File: config.mk
export PLATFORM = ihp-sg13g2
export DESIGN_NAME = mux_rr_arbiter_4
export DESIGN_NICKNAME = d
export VERILOG_FILES = /design/src/rtl/mux_rr_arbiter_4.sv
export SDC_FILE = /design/constraint.sdc
export NUM_CORES = 1
export LEC_CHECK = 0
export BUFFER_PORTS_ARGS = -buffer_cell sg13g2_buf_2
export CORE_AREA = 24 24 87 90
export CTS_BUF_LIST = sg13g2_buf_8
export CTS_CLUSTER_SIZE = 8
export DETAILED_ROUTE_END_ITERATION = 7
export DIE_AREA = 0 0 111 114
export HOLD_SLACK_MARGIN = 0.12
export PLACE_DENSITY = 0.51
export SLEW_MARGIN = 20
export SYNTH_ARGS = -nofsm -noshare
export SYNTH_HDL_FRONTEND = slang
export SYNTH_SLANG_ARGS = --single-unit
File: constraint.sdc
create_clock -name clk -period 1.6 [get_ports clk]
set_input_delay 0.08 -clock clk [delete_from_list [all_inputs] [get_ports clk]]
set_output_delay 0.08 -clock clk [all_outputs]
set_load 0.1 [all_outputs]
File: src/rtl/mux_rr_arbiter_4.sv
// mux_rr_arbiter_4
// Round-robin arbiter that drives the en/sel inputs of a 4:1 enabled mux
// (mux_1_4_en_S4) so that exactly one of four requesters owns the mux at a
// time. Each grant lasts at most MAX_BURST consecutive cycles.
//
// Ports:
//   clk        rising-edge clock
//   rst        synchronous reset, active-high
//   req[3:0]   request vector, req[i]=1 means requester i wants the mux
//   en         mux enable (registered)
//   sel[1:0]   index of the current owner (registered, held while idle)
//   gnt[3:0]   one-hot grant, zero when en=0 (registered)
//   burst_cnt  cycles already used by the current owner in this grant, 0-based
//
// state | meaning
// IDLE  | no owner, en=0, gnt=0, sel holds its last value
// GRANT | owner is sel, en=1, gnt=one-hot(sel)

module mux_rr_arbiter_4 #(
  parameter int unsigned MAX_BURST = 4
) (
  input  logic       clk,
  input  logic       rst,
  input  logic [3:0] req,
  output logic       en,
  output logic [1:0] sel,
  output logic [3:0] gnt,
  output logic [3:0] burst_cnt
);

  typedef enum logic {
    IDLE  = 1'b0,
    GRANT = 1'b1
  } state_t;

  localparam logic [3:0] LP_CNT_LAST = 4'(MAX_BURST - 1);

  state_t     r_state;
  state_t     w_state_nxt;
  logic [1:0] r_sel;
  logic [1:0] r_last;
  logic [3:0] r_cnt;
  logic [3:0] r_gnt;

  logic [1:0] w_sel_nxt;
  logic [1:0] w_last_nxt;
  logic [3:0] w_cnt_nxt;
  logic [3:0] w_gnt_nxt;
  logic       w_found;
  logic [1:0] w_win;
  logic       w_release;

  // Search starts at last+1 and wraps, so the previous owner is examined
  // last. On burst expiry that gives the owner lowest priority; on a dropped
  // request its req bit is already 0, so it cannot win.
  always_comb begin
    logic [1:0] idx;
    w_found = 1'b0;
    w_win   = r_last;
    idx     = r_last;
    for (int j = 1; j <= 4; j++) begin
      idx = r_last + 2'(j);
      if (!w_found && req[idx]) begin
        w_found = 1'b1;
        w_win   = idx;
      end
    end
  end

  assign w_release = !req[r_sel] || (r_cnt == LP_CNT_LAST);

  always_comb begin
    w_state_nxt = r_state;
    w_sel_nxt   = r_sel;
    w_last_nxt  = r_last;
    w_cnt_nxt   = r_cnt;
    case (r_state)
      IDLE: begin
        if (w_found) begin
          w_state_nxt = GRANT;
          w_sel_nxt   = w_win;
          w_last_nxt  = w_win;
          w_cnt_nxt   = 4'd0;
        end
      end
      GRANT: begin
        if (w_release) begin
          w_cnt_nxt = 4'd0;
          if (w_found) begin
            w_state_nxt = GRANT;
            w_sel_nxt   = w_win;
            w_last_nxt  = w_win;
          end else begin
            w_state_nxt = IDLE;
          end
        end else begin
          w_cnt_nxt = r_cnt + 4'd1;
        end
      end
      default: begin
        w_state_nxt = IDLE;
        w_cnt_nxt   = 4'd0;
      end
    endcase
    w_gnt_nxt = (w_state_nxt == GRANT) ? (4'b0001 << w_sel_nxt) : 4'b0000;
  end

  // last resets to 3 so that index 0 is first in the search order.
  always_ff @(posedge clk) begin
    if (rst) begin
      r_state <= IDLE;
      r_sel   <= 2'b00;
      r_last  <= 2'b11;
      r_cnt   <= 4'd0;
      r_gnt   <= 4'b0000;
    end else begin
      r_state <= w_state_nxt;
      r_sel   <= w_sel_nxt;
      r_last  <= w_last_nxt;
      r_cnt   <= w_cnt_nxt;
      r_gnt   <= w_gnt_nxt;
    end
  end

  assign en        = (r_state == GRANT);
  assign sel       = r_sel;
  assign gnt       = r_gnt;
  assign burst_cnt = r_cnt;

endmodule

==> flow_metrics.env, run 1 <==
export IMPL_setup_viol=0
export IMPL_whs_ns=0.331
export IMPL_worstSetupStartpointType="register"
export IMPL_tapcell_inserted=0
export IMPL_clockBufferDepth=2
export IMPL_synth_mux_area_frac=0.0566
export IMPL_routed_wl_um=2270
export IMPL_synth_cell_types=25
export IMPL_die_y_um=114
export IMPL_p_leak_nw=143
export IMPL_seq_area_frac_synth=0.484
export IMPL_fin_area_sq_um=1630
export IMPL_crit_required_ns=1.59
export IMPL_slew_viol_final=0
export IMPL_fin_worst_skew_ns=0.000970
export IMPL_hold_path_class="in -> reg"
export IMPL_grt_max_degree=9
export IMPL_first_iter_violations=29
export IMPL_vias=625
export IMPL_n_antenna_cell=0
export IMPL_top_usage_layer="Metal2"
export IMPL_ir_drop_mv=2.58
export IMPL_ioPinCount=17
export IMPL_tightest_slew_ns=0.376
export IMPL_fmax_ghz=0.721
export IMPL_cts_resized=0
export IMPL_drv_fanout=0
export IMPL_syn2layout_area_growth_pct=23.6
export IMPL_cts_sinks=13
export IMPL_drc=0
export IMPL_grt_pass1_wl_um=3670
export IMPL_metal2_usage=0.0690
export IMPL_worstSetupPathType="reg -> reg"
export IMPL_numCtsBuffers=3
export IMPL_hold_viol_final=0
export IMPL_num_rows=16
export IMPL_overflow=0
export IMPL_use_metal3=0.0423
export IMPL_drtPass1Iterations=4
export IMPL_synth_simple_area_share=0.269
export IMPL_synth_compound_area_share=0.143
export IMPL_grt_pass1_vias=636
export IMPL_synth_top_cell_by_area="dfrbpq_1"
export IMPL_ant_nets=0
export IMPL_die_area_sq_um=12700
export IMPL_synthXorXnorAreaFrac=0
export IMPL_clk_latency_ns=0.13
export IMPL_place_inst=112
export IMPL_design_final_nets=124
export IMPL_layout_drive_gt1_share=0.188
export IMPL_ys_ff_latch=13
export IMPL_clk_pin_slew_ns=0.03
export IMPL_grt_use_metal4=0
export IMPL_cellPowerDensity_nw_per_um2=590
export IMPL_synth_common_cells="dfrbpq_1, nor2_1, nor2b_1, o21ai_1"
export IMPL_port_buffers=16
export IMPL_wl_per_cell_um=19.4
export IMPL_slew_headroom=0.850
export IMPL_synth_top_area_frac=0.484
export IMPL_dp_hpwl_um=1840
export IMPL_period_minus_slack_ns=1.39
export IMPL_critical_path_max_fanout=8
export IMPL_worstPathArrival_ns=1.38
export IMPL_rsz0062_at_grt="no"
export IMPL_core_area_sq_um=3800
export IMPL_cp_end_kind="register"
export IMPL_gp_congestion=0.480
export IMPL_cap_violations=0
export IMPL_status="finished, final reports clean"
export IMPL_synth_top_cells_by_area="dfrbpq_1, nor2_1, nor2b_1, o21ai_1, a21oi_1"
export IMPL_antenna_found_initial=0
export IMPL_instances_no_fill=117
export IMPL_htreeDepth=1
export IMPL_tritoncts="built"
export IMPL_syn_area_per_cell_sq_um=15.5
export IMPL_drt_vias_per_instance=5.34
export IMPL_die_width_um=111
export IMPL_synth_most_common_cell="dfrbpq_1"
export IMPL_synthFlopType="dfrbpq_1"
export IMPL_syn_inst=85
export IMPL_grt_usage=0.0270
export IMPL_dpl_cell_area_sq_um=1530
export IMPL_syn_area_sq_um=1320
export IMPL_start_util=0.346
export IMPL_yosys_warnings=1
export IMPL_clock_root_buffer="buf_8"
export IMPL_synth_comb_area_leader="simple AND/OR/NAND/NOR gates"
export IMPL_final_period_utilization=0.867
export IMPL_finalSetupTns_ns=0
[logic make-up after synthesis]
logic type | count (synthesis)
buf+inv | 8
compound gates | 19
other cells | 1
simple gates | 40
flops | 13
mux | 4
[where the power goes]
group	switching, W	total [W]	internal, W
logic	0.000164	0.000236	0.0000721
clock network	0.0000785	0.000219	0.000140
registers	0.0000186	0.000504	0.000485
total	0.000261	0.000959	0.000697
[metrics by stage]
step	setup WS, ns	util	power [W]
after detailed placement	0.214	0.403	0.000744
after global placement	0.251	0.403	0.000745
after CTS	0.200	0.427	0.000966
final	0.213	0.427	0.000959
after global routing	0.0998	0.427	0.000997
after floorplan	0.112	-	0.000700
[cell usage in the layout, fill, tap and decap left out]
cell type / instances
buf_1: 1
buf_8: 3
dfrbpq_1: 13
mux2_1: 3
nor4_1: 1
nand2b_1: 1
mux2_2: 1
a21o_1: 1
nor3_2: 1
and3_1: 1
nor2b_1: 7
nor3_1: 6
a221oi_1: 1
a21oi_1: 6
dlygate4sd3_1: 1
and2_1: 4
nor2_1: 12
inv_1: 7
or2_2: 1
nand3_1: 1
tiehi: 13
buf_2: 16
nand2_1: 2
nand4_1: 1
or2_1: 2
o21ai_1: 7
a22oi_1: 4
[routing by layer]
layer,vias up,routed length (um)
Metal2,261,1230
Metal5,-,0
Metal3,10,1010
Metal4,0,31
Metal1,354,-
[sequential cells by signal, indices dropped and copies added, names as in the netlist]
name and count:
sel 2, r_last 2, burst_cnt 4, gnt 4
en 1
[final cells by class]
type	instances	area (sq um)
clock inverter	1	5.44
tie	13	94.3
clock buffer	3	70.8
inverter	6	32.7
sequential	13	637
multi-input combinational	63	617
fill	243	2180
timing repair buffer	18	169
[path summary, 6_finish.rpt]
kind | endpoint | slack [ns] | from | cells after the start
setup / recovery | gnt[0]$_SDFF_PP0_ | 0.21 | sel[1]$_SDFF_PP0_ | 5
hold / removal | r_last[1]$_SDFFE_PP1P_ | 0.33 | req[3] | 5
setup reg to reg | gnt[0]$_SDFF_PP0_ | 0.21 | sel[1]$_SDFF_PP0_ | 5
hold reg to reg | burst_cnt[3]$_SDFFE_PP0P_ | 0.35 | burst_cnt[3]$_SDFFE_PP0P_ | 2
[critical path, cell delays in order (launching register included)]
cell and delay (ns):
dfrbpq_1 0.22, mux2_1 0.15, a22oi_1 0.16, o21ai_1 0.37
mux2_1 0.25, nor3_1 0.10
[timing repair]
item / 4_1_cts / 5_1_grt
hold buffers: 1 / 0
hold endpoints to repair: 4 / 0
setup buffers: 0 / 0
Power figures use the tool's default switching activity.
==> run 2: changes to the inputs <==
REMOVE_ABC_BUFFERS = 1   (was unset)
==> run 2 against run 1 <==
Against the previous run:
- maximum frequency fell by 0.58%
- cell count unchanged
- combinational power is essentially flat
- hold slack got worse by 0.011 ns
- first-iteration DRC count grew 90%
- die area unchanged
- clock power is essentially flat
- global-route usage increased by 0.13 points
- via count down 0.32%
- cell area is the same
- sequential power barely moved
- critical path type unchanged
- largest cell class unchanged
==> flow_metrics.env, run 2 (same netlist as run 1, synthesis figures left out) <==
export IMPL_grt_pass1_vias=621
export IMPL_period_minus_slack_ns=1.40
export IMPL_power_frac_comb=0.246
export IMPL_drc=0
export IMPL_clockBufferDepth=2
export IMPL_p_seq_frac=0.524
export IMPL_rsz0062_at_grt="no"
export IMPL_status="finished, final reports clean"
export IMPL_drv_fanout=0
export IMPL_tapcell_inserted=0
export IMPL_cap_violations=0
export IMPL_tritoncts="built"
export IMPL_fmax_ghz=0.717
export IMPL_fin_worst_skew_ns=0.00267
export IMPL_worstSetupStartpointType="register"
export IMPL_ant_nets=0
export IMPL_postCtsSetupBuffers=0
export IMPL_layout_cells_most_common="buf_2"
export IMPL_grt_pass1_wl_um=3880
export IMPL_finalSetupTns_ns=0
export IMPL_syn2layout_area_growth_pct=23.6
export IMPL_grt_usage=0.0283
export IMPL_crit_chain="mux2_1 -> a22oi_1 -> o21ai_1 -> mux2_2 -> nor3_2"
export IMPL_cp_end_kind="register"
export IMPL_design_final_nets=124
export IMPL_tightest_slew_ns=0.379
export IMPL_ioPinCount=17
export IMPL_power_w=0.000960
export IMPL_fillCellCount=243
export IMPL_worstSetupPathType="reg -> reg"
export IMPL_antenna_found_initial=0
export IMPL_instances_no_fill=117
export IMPL_crit_required_ns=1.60
export IMPL_routed_wl_um=2290
export IMPL_multi_input_area_sq_um=617
export IMPL_seqCellArea_sq_um=637
export IMPL_cts_resized=0
export IMPL_cts_sinks=13
export IMPL_clk_latency_ns=0.13
export IMPL_gp_congestion=0.496
export IMPL_place_inst=112
export IMPL_core_area_sq_um=3800
export IMPL_grt_max_degree=9
export IMPL_final_cell_mix="buf_2, dfrbpq_1, tiehi"
export IMPL_swShare=0.273
export IMPL_port_buffers=16
export IMPL_setup_viol=0
export IMPL_wl_per_cell_um=19.6
export IMPL_slowest_delay_ns=0.37
export IMPL_dp_hpwl_um=1840
export IMPL_die_width_um=111
export IMPL_hold_viol_final=0
export IMPL_cellPowerDensity_nw_per_um2=590
export IMPL_worstPathArrival_ns=1.39
export IMPL_clock_root_buffer="buf_8"
export IMPL_num_rows=16
export IMPL_slew_viol_final=0
export IMPL_slew_headroom=0.849
export IMPL_numCtsBuffers=3
export IMPL_overflow=0
export IMPL_drt_vias_per_instance=5.32
export IMPL_die_y_um=114
export IMPL_first_iter_violations=55
export IMPL_hold_path_class="in -> reg"
export IMPL_vias=623
export IMPL_final_period_utilization=0.872
export IMPL_drtPass1Iterations=4
export IMPL_p_sw_w=0.000262
export IMPL_htreeDepth=1
export IMPL_p_leak_nw=142
export IMPL_layout_drive_gt1_share=0.188
export IMPL_critical_path_max_fanout=8
export IMPL_clk_pin_slew_ns=0.03
export IMPL_die_area_sq_um=12700
export IMPL_p_int_w=0.000697
export IMPL_ir_drop_mv=3.79
export IMPL_start_util=0.346
export IMPL_n_antenna_cell=0
export IMPL_slowest_stage="o21ai_1"
export IMPL_pwr_share_clk=0.229
-- run 2: cell counts in the layout (fill, tap and decap cells not counted) --
Identical to the previous run, type by type.
-- run 2: cell type report --
cell class | count | share of cell area
Inverter | 6 | 0.0201
Multi-Input combinational cell | 63 | 0.379
Sequential cell | 13 | 0.392
Tie cell | 13 | 0.0580
Clock buffer | 3 | 0.0435
Clock inverter | 1 | 0.00335
Timing Repair Buffer | 18 | 0.104
-- run 2: final timing paths --
path,slack (ns),depth (start not counted),end,start
hold reg to reg,0.34,2,burst_cnt[3]$_SDFFE_PP0P_,burst_cnt[3]$_SDFFE_PP0P_
setup reg to reg,0.20,5,gnt[2]$_SDFF_PP0_,sel[1]$_SDFF_PP0_
setup / recovery,0.20,5,gnt[2]$_SDFF_PP0_,sel[1]$_SDFF_PP0_
hold / removal,0.32,5,r_last[1]$_SDFFE_PP1P_,req[3]
-- run 2: timing repair --
item	4_1_cts	5_1_grt
endpoints found under the setup margin	0	0
endpoints found under the hold margin	2	0
hold buffers	1	0
-- run 2: critical path: cells and delay by family, from the launching register on --
kind,cells,cell delay (ns)
simple gates,1,0.09
compound gates,2,0.53
mux,2,0.43
flops,1,0.22
-- run 2: per-layer routing --
metal,track usage,routed length (um),vias to the layer above
Metal5,0,0,-
Metal4,0,43,0
Metal3,0.0463,1020,7
Metal2,0.0698,1230,261
Metal1,-,-,355
-- run 2: metrics by stage --
| step | worst slack (ns) | util | area, sq um | hold slack, ns |
|---|---|---|---|---|
| 3_5_place_dp | 0.213 | 0.403 | 1530 | 0.253 |
| 5_1_grt | 0.0802 | 0.427 | 1630 | 0.364 |
| 4_1_cts | 0.191 | 0.427 | 1630 | 0.314 |
| 3_3_place_gp | 0.249 | 0.403 | 1530 | 0.248 |
| 6_report | 0.205 | 0.427 | 1630 | 0.320 |
| 2_1_floorplan | 0.0151 | - | 1380 | 0.133 |
-- run 2: power groups by stage --
stage	Clock [W]	Combinational, W	Sequential, W
finish	0.000220	0.000236	0.000503
global route	0.000239	0.000258	0.000508
CTS	0.000228	0.000239	0.000504
detailed placement	0	0.000237	0.000508
global placement	0	0.000238	0.000507
floorplan	0	0.0000947	0.000599
